### src/rtl/midi_apb_master_if.sv
// midi_apb_master_if
//   Groups the MIDI byte stream from the UART receiver with the APB write
//   port toward the synthesizer.
//   rx_data  [7:0]  received MIDI byte
//   rx_valid        one-cycle strobe qualifying rx_data
//   PSEL, PENABLE, PWRITE, PWDATA[31:0]  APB write transfer (no PREADY/PSLVERR)
//   master modport: the note front end (consumes rx, drives APB)
//   slave modport : the surrounding system (drives rx, observes APB)
interface midi_apb_master_if;
    logic [7:0]  rx_data;
    logic        rx_valid;
    logic        PSEL;
    logic        PENABLE;
    logic        PWRITE;
    logic [31:0] PWDATA;

    modport master (
        input  rx_data, rx_valid,
        output PSEL, PENABLE, PWRITE, PWDATA
    );

    modport slave (
        output rx_data, rx_valid,
        input  PSEL, PENABLE, PWRITE, PWDATA
    );
endinterface

### src/rtl/midi_apb_master.sv
// midi_apb_master
//   Parses Note On / Note Off messages (with running status) from the MIDI
//   byte stream, queues decoded note events in a 4-deep FIFO and issues each
//   one as a two-cycle APB write to the synthesizer.
//   Parameters: CHANNEL (accepted channel when OMNI=0), OMNI (accept all).
//   Ports:
//     clk       system clock, rising edge
//     rst       synchronous reset, active-high
//     bus       midi_apb_master_if.master (rx byte stream in, APB write out)
//     overflow  sticky flag: an event was dropped because the FIFO was full
//   Event word: [19:16] channel, [15] gate, [14:8] note, [7] 0, [6:0] velocity,
//   zero-extended to 32 bits on PWDATA.
module midi_apb_master #(
    parameter logic [3:0] CHANNEL = 4'd0,
    parameter bit         OMNI    = 1'b0
) (
    input  logic               clk,
    input  logic               rst,
    midi_apb_master_if.master  bus,
    output logic               overflow
);

    typedef enum logic [1:0] {P_IDLE, P_D1, P_D2} p_state_t;
    typedef enum logic [1:0] {A_IDLE, A_SETUP, A_ACCESS} a_state_t;

    p_state_t    p_state;
    a_state_t    a_state;
    logic [7:0]  run_status;
    logic [6:0]  note;

    logic [7:0]  rx_byte;
    logic [3:0]  rs_type;
    logic        two_data;
    logic        chan_ok;
    logic        evt_valid;
    logic [19:0] evt_word;

    logic [19:0] fifo_mem [4];
    logic [1:0]  wr_ptr;
    logic [1:0]  rd_ptr;
    logic [2:0]  count;
    logic        full;
    logic        pop;
    logic        push;

    assign rx_byte  = bus.rx_data;
    assign rs_type  = run_status[7:4];
    // Program change and channel pressure carry a single data byte.
    assign two_data = (rs_type != 4'hC) && (rs_type != 4'hD);
    assign chan_ok  = OMNI || (run_status[3:0] == CHANNEL);

    // P_D2 is only reachable under a two-data-byte status, so a data byte
    // here always completes a message.
    assign evt_valid = bus.rx_valid && !rx_byte[7] && (p_state == P_D2) &&
                       ((rs_type == 4'h8) || (rs_type == 4'h9)) && chan_ok;
    assign evt_word  = {run_status[3:0],
                        (rs_type == 4'h9) && (rx_byte[6:0] != 7'd0),
                        note, 1'b0, rx_byte[6:0]};

    assign full = (count == 3'd4);
    assign pop  = (a_state == A_IDLE) && (count != 3'd0);
    // A full FIFO still accepts a push when the head leaves on the same edge.
    assign push = evt_valid && (!full || pop);

    // Parser: status, running status and data byte tracking
    always_ff @(posedge clk) begin
        if (rst) begin
            p_state    <= P_IDLE;
            run_status <= 8'h00;
        end else if (bus.rx_valid) begin
            if (rx_byte[7]) begin
                // 0xF8-0xFF are realtime bytes and leave the parser untouched.
                if (rx_byte < 8'hF8) begin
                    if (rx_byte >= 8'hF0) begin
                        run_status <= 8'h00;
                        p_state    <= P_IDLE;
                    end else begin
                        run_status <= rx_byte;
                        p_state    <= P_D1;
                    end
                end
            end else begin
                case (p_state)
                    P_IDLE: begin
                        // Running status: a bare data byte starts a new message.
                        if ((run_status != 8'h00) && two_data) begin
                            note    <= rx_byte[6:0];
                            p_state <= P_D2;
                        end
                    end
                    P_D1: begin
                        if (two_data) begin
                            note    <= rx_byte[6:0];
                            p_state <= P_D2;
                        end else begin
                            p_state <= P_IDLE;
                        end
                    end
                    default: p_state <= P_IDLE;
                endcase
            end
        end
    end

    // Event FIFO: storage
    always_ff @(posedge clk) begin
        if (push) begin
            fifo_mem[wr_ptr] <= evt_word;
        end
    end

    // Event FIFO: pointers, occupancy and overflow flag
    always_ff @(posedge clk) begin
        if (rst) begin
            wr_ptr   <= 2'd0;
            rd_ptr   <= 2'd0;
            count    <= 3'd0;
            overflow <= 1'b0;
        end else begin
            if (push) begin
                wr_ptr <= wr_ptr + 2'd1;
            end
            if (pop) begin
                rd_ptr <= rd_ptr + 2'd1;
            end
            case ({push, pop})
                2'b10:   count <= count + 3'd1;
                2'b01:   count <= count - 3'd1;
                default: count <= count;
            endcase
            if (evt_valid && !push) begin
                overflow <= 1'b1;
            end
        end
    end

    // APB write FSM with registered bus outputs
    always_ff @(posedge clk) begin
        if (rst) begin
            a_state     <= A_IDLE;
            bus.PSEL    <= 1'b0;
            bus.PENABLE <= 1'b0;
            bus.PWRITE  <= 1'b0;
            bus.PWDATA  <= 32'h0;
        end else begin
            case (a_state)
                A_IDLE: begin
                    if (pop) begin
                        bus.PWDATA  <= {12'h000, fifo_mem[rd_ptr]};
                        bus.PSEL    <= 1'b1;
                        bus.PENABLE <= 1'b0;
                        bus.PWRITE  <= 1'b1;
                        a_state     <= A_SETUP;
                    end
                end
                A_SETUP: begin
                    bus.PENABLE <= 1'b1;
                    a_state     <= A_ACCESS;
                end
                default: begin
                    // No PREADY: the access phase always lasts one cycle.
                    bus.PSEL    <= 1'b0;
                    bus.PENABLE <= 1'b0;
                    bus.PWRITE  <= 1'b0;
                    a_state     <= A_IDLE;
                end
            endcase
        end
    end

endmodule

### src/flat_wrapper.sv
// flat-port wrapper written by rule: the top's interface ports become plain ports
module midi_apb_master_flat 
#(
    parameter logic [3:0] CHANNEL = 4'd0,
    parameter bit         OMNI    = 1'b0
)
  (clk, rst, overflow, bus_rx_data, bus_rx_valid, bus_PSEL, bus_PENABLE, bus_PWRITE, bus_PWDATA);
  midi_apb_master_if bus_i ();
  input  logic clk;
  input  logic rst;
  output logic overflow;
  input wire logic [$bits(bus_i.rx_data)-1:0] bus_rx_data;
  input wire logic [$bits(bus_i.rx_valid)-1:0] bus_rx_valid;
  output wire logic [$bits(bus_i.PSEL)-1:0] bus_PSEL;
  output wire logic [$bits(bus_i.PENABLE)-1:0] bus_PENABLE;
  output wire logic [$bits(bus_i.PWRITE)-1:0] bus_PWRITE;
  output wire logic [$bits(bus_i.PWDATA)-1:0] bus_PWDATA;
  assign bus_i.rx_data = bus_rx_data;
  assign bus_i.rx_valid = bus_rx_valid;
  assign bus_PSEL = bus_i.PSEL;
  assign bus_PENABLE = bus_i.PENABLE;
  assign bus_PWRITE = bus_i.PWRITE;
  assign bus_PWDATA = bus_i.PWDATA;
  midi_apb_master #(.CHANNEL(CHANNEL), .OMNI(OMNI)) u_core (.clk(clk), .rst(rst), .bus(bus_i), .overflow(overflow));
endmodule
### config.mk
export PLATFORM = ihp-sg13g2
export DESIGN_NAME = midi_apb_master_flat
export DESIGN_NICKNAME = d
export VERILOG_FILES = /design/src/rtl/midi_apb_master_if.sv /design/src/rtl/midi_apb_master.sv /design/src/flat_wrapper.sv
export SDC_FILE = /design/constraint.sdc
export NUM_CORES = 1
export LEC_CHECK = 0
export BUFFER_PORTS_ARGS = -buffer_cell sg13g2_buf_4
export CORE_AREA = 18 18 148 151
export CTS_BUF_LIST = sg13g2_buf_4 sg13g2_buf_8 sg13g2_buf_16
export CTS_CLUSTER_SIZE = 4
export DETAILED_ROUTE_END_ITERATION = 7
export DIE_AREA = 0 0 166 169
export PLACE_DENSITY = 0.83
export SLEW_MARGIN = 20
export SYNTH_ARGS = -nofsm -noshare
export SYNTH_HDL_FRONTEND = slang
export SYNTH_SLANG_ARGS = --single-unit
### constraint.sdc
create_clock -name clk -period 2.7 [get_ports clk]
set_clock_uncertainty 0.1 [all_clocks]
set_input_delay 0.27 -clock clk [delete_from_list [all_inputs] [get_ports clk]]
set_output_delay 0.27 -clock clk [all_outputs]
set_load 0.005 [all_outputs]
==> results of run 1 <==
report_power, final:
part	internal, mW	total [mW]	switching [mW]
Combinational	0.159	0.275	0.116
Sequential	2.55	2.60	0.0487
Clock	1.34	1.95	0.611
Total	4.05	4.83	0.776
final cells by class:
type | instances | area (um2)
sequential | 123 | 6030
fill | 630 | 4060
multi-input combinational | 241 | 3390
clock buffer | 49 | 1200
tie | 136 | 987
timing repair buffer | 78 | 905
inverter | 10 | 54.4
clock inverter | 5 | 27.2
synth_stat cells, types with 4 or more instances:
cell type / count
nor2b_1: 14
mux4_1: 19
dfrbpq_1: 123
a22oi_1: 7
inv_1: 10
mux2_1: 70
buf_1: 42
nand3_1: 5
or2_1: 4
nor3_1: 4
nand2_1: 40
a21oi_1: 24
nor4_1: 6
nor2_1: 19
and2_1: 5
buf_4: 6
cells in the final DEF (no fill, tap or decap), types with 13 or more instances in the layout:
master    count
nor2_1       19
buf_4        66
nand2_1      40
tielo        13
tiehi       123
inv_1        15
nor2b_1      14
mux2_1       70
a21oi_1      24
mux4_1       19
buf_1        34
dfrbpq_1    123
buf_16       16
state kept, by name, summed over array words and instances, names as in the netlist:
| register | count |
|---|---|
| u_core.overflow | 1 |
| u_core.fifo_mem | 76 |
| u_core.note | 7 |
| u_core.bus.PSEL | 1 |
| u_core.p_state | 2 |
| u_core.a_state | 2 |
| u_core.bus.PWDATA | 19 |
| u_core.rd_ptr | 2 |
| u_core.count | 3 |
| u_core.wr_ptr | 2 |
| u_core.run_status | 8 |
worst min-delay path, stage by stage:
cell	delay, ns
dlygate4sd3_1	0.35
buf_4	0.12
nor2_1	0.04
through the flow:
stage | setup slack (ns) | instance area, um2 | std cells
floorplan | 1.33 | 10900 | 561
global placement | 0.866 | 11200 | 577
detailed placement | 0.845 | 11200 | 577
CTS | 0.826 | 12600 | 642
global route | 0.672 | 12600 | 642
finish | 0.836 | 12600 | 642
worst max-delay path by stage:
stage,from,to,slack [ns],cells after the start
after floorplan,u_core.p_state[0],u_core.fifo_mem[2][5],1.33,7
after global placement,bus_rx_data[7],u_core.fifo_mem[3][6],0.87,7
after detailed placement,bus_rx_data[7],u_core.fifo_mem[3][7],0.84,7
after CTS,u_core.p_state[0],u_core.fifo_mem[3][4],0.83,6
after global routing,u_core.run_status[0],u_core.fifo_mem[3][4],0.67,6
final,u_core.p_state[0],u_core.fifo_mem[3][4],0.84,6
metal layers:
| metal | routed length (um) | up-vias |
|---|---|---|
| Metal4 | 334 | 4 |
| Metal5 | 7 | - |
| Metal3 | 6800 | 73 |
| Metal2 | 10000 | 1652 |
| Metal1 | - | 1879 |
logic make-up after synthesis:
kind of cell	after synthesis	synth area share (%)
mux	89	20.0
buf+inv	61	5.20
xor+xnor	4	0.584
flops	123	60.6
compound gates	33	3.13
other cells	2	0.146
simple gates	115	10.3
==> flow_metrics.tcl, run 1 <==
set metrics [dict create \
    status "finished with violations" \
    violations "fanout limit" \
    vias 3608 \
    ys_top_cells_by_area "dfrbpq_1 61%, mux2_1 13%, mux4_1 7.3%, buf_1 3.1%, nand2_1 2.9%" \
    yosysSeqAreaShare_pct 60.6 \
    worst_pin_slew_ns 0.624 \
    grt_use_total_pct 8.53 \
    hp-class "in -> reg" \
    start_util_pct 59.7 \
    tns_ns 0 \
    ios 47 \
    fin_crit_sh_pct 69.1 \
    drt_wl_total_um 17100 \
    ys_types 32 \
    antenna_found_initial 0 \
    worstPathCellList "or4_1 > nor4_2 > nand2_2 > nor3_2 > buf_1 > mux2_1" \
    cts_tree "done" \
    slew_headroom_pct 75.1 \
    metal4_usage_pct 0 \
    hold-path-cell-count 3 \
    fin_nets 650 \
    yosys.area.top_type "dfrbpq_1" \
    min_period_ns 1.86 \
    cts-hold-fix-buffers 11 \
    cts_setup_buffers 0 \
    leakagePower_nw 348 \
    p_per_area_nw_per_um2 384 \
    reg2reg_slack_ns 0.84 \
    globalRoutemetal3Util_pct 11.9 \
    busiest_layer "Metal2" \
    finalSetupViolCount 0 \
    holdPathEnd "u_core.run_status[3]" \
    cp-start-kind "flop" \
    synthFlopType "dfrbpq_1" \
    min-delay-start "rst" \
    worstPathArrival_ns 2.18 \
    reg2reg_from "u_core.p_state[0]" \
    cap_violations 0 \
    grt_overflow_total 0 \
    vdd_drop_max_v 0.00232 \
    holdWs_ns 0.169 \
    ys_ff_latch 123 \
    fanout_violations 1 \
    synth_warnings 1 \
    fmax_mhz 536 \
    cp_slowest_cell "nor3_2" \
    first_pass_iters 5 \
    n_antenna_cell 0 \
    post-synth-top-area-fraction_pct 60.6 \
    synth.avg_cell_area_um2 23.3 \
    grt_start_max_net_pins 17 \
    cp-end-kind "flop" \
    rsz0062_at_grt "no" \
    syn_area_um2 9950 \
    dp_hpwl_um 11800 \
    required_ns 3.02 \
    die_area_um2 28100 \
    die_h_um 169 \
    p_total_mw 4.83 \
    area_growth_pct 26.6 \
    taps 0 \
    cts_resized 0 \
    place.gp.congestion 0.485 \
    grtUsagemetal2_pct 23.8 \
    grt_pass1_vias 3849 \
    cts_sinks 123 \
    core_um2 16700 \
    path_class "reg -> reg" \
    path_clk_slew_ns 0.04 \
    ff2ff_path_depth 6 \
    root_buffer "buf_4" \
    wl_per_cell_um 26.7 \
    first_iter_violations 160 \
    clk_latency_ns 0.55 \
    drive_gt1_share_pct 13.6 \
    rows 34 \
    syn_inst 427 \
    drc 0 \
    die_x_um 166 \
    fin_util_pct 75.6 \
    htreeDepth 5 \
    routed_via_density 5.62 \
    clock_path_buffers 3 \
    io_buffers 33 \
    path_delay_family "simple AND/OR/NAND/NOR gates" \
    grt_pass1_wl_um 27300 \
    timing.rr.end "u_core.fifo_mem[3][4]" \
    worst-path-buf-inv 1 \
    cts_inserted_buffers 49 \
    hold_viol 0 \
    finalMaxSlewViolations 0 \
    path_max_fanout 7 \
    drtAntennaViolNets 0 \
    crit_path_max_incr_delay_ns 0.31 \
]
Power figures use the tool's default switching activity.
==> run 2: changes to the inputs <==
--- a/config.mk
+++ b/config.mk
@@ -6,12 +6,12 @@
 export NUM_CORES = 1
 export LEC_CHECK = 0
 export BUFFER_PORTS_ARGS = -buffer_cell sg13g2_buf_4
-export CORE_AREA = 18 18 148 151
+export CORE_AREA = 18 18 149 152
 export CTS_BUF_LIST = sg13g2_buf_4 sg13g2_buf_8 sg13g2_buf_16
 export CTS_CLUSTER_SIZE = 4
 export DETAILED_ROUTE_END_ITERATION = 7
-export DIE_AREA = 0 0 166 169
-export PLACE_DENSITY = 0.83
+export DIE_AREA = 0 0 167 170
+export PLACE_DENSITY = 0.81
 export SLEW_MARGIN = 20
 export SYNTH_ARGS = -nofsm -noshare
 export SYNTH_HDL_FRONTEND = slang
==> constraint.sdc (replaced) <==
create_clock -name clk -period 1.9 [get_ports clk]
set_clock_uncertainty 0.1 [all_clocks]
set_input_delay 0.19 -clock clk [delete_from_list [all_inputs] [get_ports clk]]
set_output_delay 0.19 -clock clk [all_outputs]
set_load 0.005 [all_outputs]
==> run 2 against run 1 <==
The flow still finishes with violations (fanout limit). Clock power grew 42%. Sequential cell count stayed put. Global-route usage is 0.40 points lower. Cell area up 0.60%. Combinational power increased by 42%. Critical path depth rose by 3. Sequential share of layout area down 0.29 points. Routed wire length decreased by 5.0%. Worst setup slack worse by 0.79 ns. Critical path type is now in -> reg. Largest cell class unchanged.
==> flow_metrics.tcl, run 2 (same netlist as run 1, synthesis figures left out) <==
set metrics [dict create \
    place.gp.congestion 0.495 \
    fanout_violations 1 \
    drc 0 \
    rows 35 \
    grt_use_total_pct 8.13 \
    biggestRegsByFlops "u_core.fifo_mem (76), u_core.bus.PWDATA (19), u_core.run_status (8)" \
    fin_nets 657 \
    wl_per_cell_um 25.1 \
    slew_headroom_pct 80.6 \
    core_um2 17300 \
    htreeDepth 5 \
    worstPathArrival_ns 2.19 \
    grt_start_max_net_pins 17 \
    drtAntennaViolNets 0 \
    clock_path_buffers 3 \
    dpl_cell_area_um2 11200 \
    cts_sinks 123 \
    vias 3574 \
    die_area_um2 28400 \
    ff2ff_path_depth 6 \
    finalInstanceArea_um2 12700 \
    cts_setup_buffers 0 \
    cts_inserted_buffers 49 \
    p_per_area_nw_per_um2 541 \
    reg2reg_slack_ns 0.24 \
    routed_via_density 5.51 \
    cp-start-kind "primary input" \
    cp-end-kind "flop" \
    fmax_mhz 540 \
    start_util_pct 57.6 \
    root_buffer "buf_4" \
    timing.rr.end "u_core.fifo_mem[1][14]" \
    antenna_found_initial 0 \
    n_antenna_cell 0 \
    grt_pass1_wl_um 26000 \
    first_pass_iters 4 \
    area_growth_pct 27.4 \
    path_class "in -> reg" \
    rsz0062_at_grt "no" \
    ios 47 \
    dp_hpwl_um 11900 \
    worst_pin_slew_ns 0.486 \
    required_ns 2.23 \
    cts_tree "done" \
    violations "fanout limit" \
    hold-path-cell-count 3 \
    drt_wl_total_um 16300 \
    die_h_um 170 \
    drive_gt1_share_pct 14.0 \
    hold_viol 0 \
    largest_reg_flops 76 \
    io_buffers 33 \
    holdPathEnd "u_core.note[5]" \
    min_period_ns 1.85 \
    path_clk_slew_ns 0.04 \
    clk_latency_ns 0.55 \
    holdWs_ns 0.144 \
    cap_violations 0 \
    min-delay-start "bus_rx_data[5]" \
    taps 0 \
    fillers 688 \
    finalMaxSlewViolations 0 \
    grt_overflow_total 0 \
    final_cell_mix "123 x dfrbpq_1, 123 x tiehi, 70 x mux2_1" \
    finalSetupViolCount 0 \
    status "finished with violations" \
    leakagePower_nw 382 \
    die_x_um 167 \
    vdd_drop_max_v 0.00462 \
    cts_resized 0 \
    hp-class "in -> reg" \
    fin_crit_sh_pct 97.5 \
    first_iter_violations 141 \
    path_max_fanout 8 \
    regMostFlops "u_core.fifo_mem" \
    fin_util_pct 73.4 \
    reg2reg_from "u_core.run_status[0]" \
    grt_pass1_vias 3817 \
    tns_ns 0 \
]
-- run 2: timing repair --
| item | CTS | global route |
|---|---|---|
| hold endpoints to repair | 50 | 0 |
| setup endpoints to repair | 0 | 1 |
| hold buffers | 13 | 0 |
-- run 2: worst max path at each step --
stage | from | slack, ns | to | depth (start not counted)
after floorplan | u_core.p_state[0] | 0.53 | u_core.fifo_mem[2][5] | 7
after global placement | u_core.p_state[0] | 0.32 | u_core.fifo_mem[1][10] | 6
after detailed placement | u_core.run_status[0] | 0.27 | u_core.fifo_mem[2][12] | 6
after CTS | bus_rx_data[5] | 0.14 | u_core.run_status[3] | 9
after global routing | bus_rx_data[5] | 0.005 | u_core.run_status[3] | 9
final | bus_rx_data[5] | 0.05 | u_core.run_status[3] | 9
-- run 2: layout make-up --
cell class / instances / area, um2 / area share (%)
Sequential cell: 123 / 6030 / 47.6
Clock buffer: 49 / 1200 / 9.51
Timing Repair Buffer: 85 / 982 / 7.75
Tie cell: 136 / 987 / 7.79
Clock inverter: 5 / 27.2 / 0.215
Multi-Input combinational cell: 241 / 3390 / 26.8
Inverter: 10 / 54.4 / 0.430
-- run 2: critical path, cell delays in order --
cell           delay [ns]
dlygate4sd3_1        0.36
buf_4                0.09
buf_1                0.15
nand4_1              0.10
nand3_1              0.28
a22oi_1              0.16
dlygate4sd3_1        0.41
nor2_1               0.04
dlygate4sd3_1        0.39
-- run 2: power breakdown --
group	switching, mW	internal, mW	total, mW
clock	0.854	1.91	2.76
combinational	0.162	0.229	0.391
sequential	0.0697	3.63	3.70
-- run 2: routing by layer --
metal / wire length, um / track usage, %
Metal2: 9430 / 22.3
Metal3: 6670 / 11.7
Metal4: 184 / 0
Metal5: 0 / 0
-- run 2: stage by stage --
| stage | setup WS (ns) | cells | total power, mW |
|---|---|---|---|
| after floorplan | 0.528 | 561 | 4.01 |
| final | 0.0479 | 649 | 6.85 |
| after CTS | 0.138 | 649 | 6.86 |
| after detailed placement | 0.266 | 582 | 4.10 |
| after global routing | 0.00471 | 649 | 7.05 |
| after global placement | 0.318 | 582 | 4.09 |
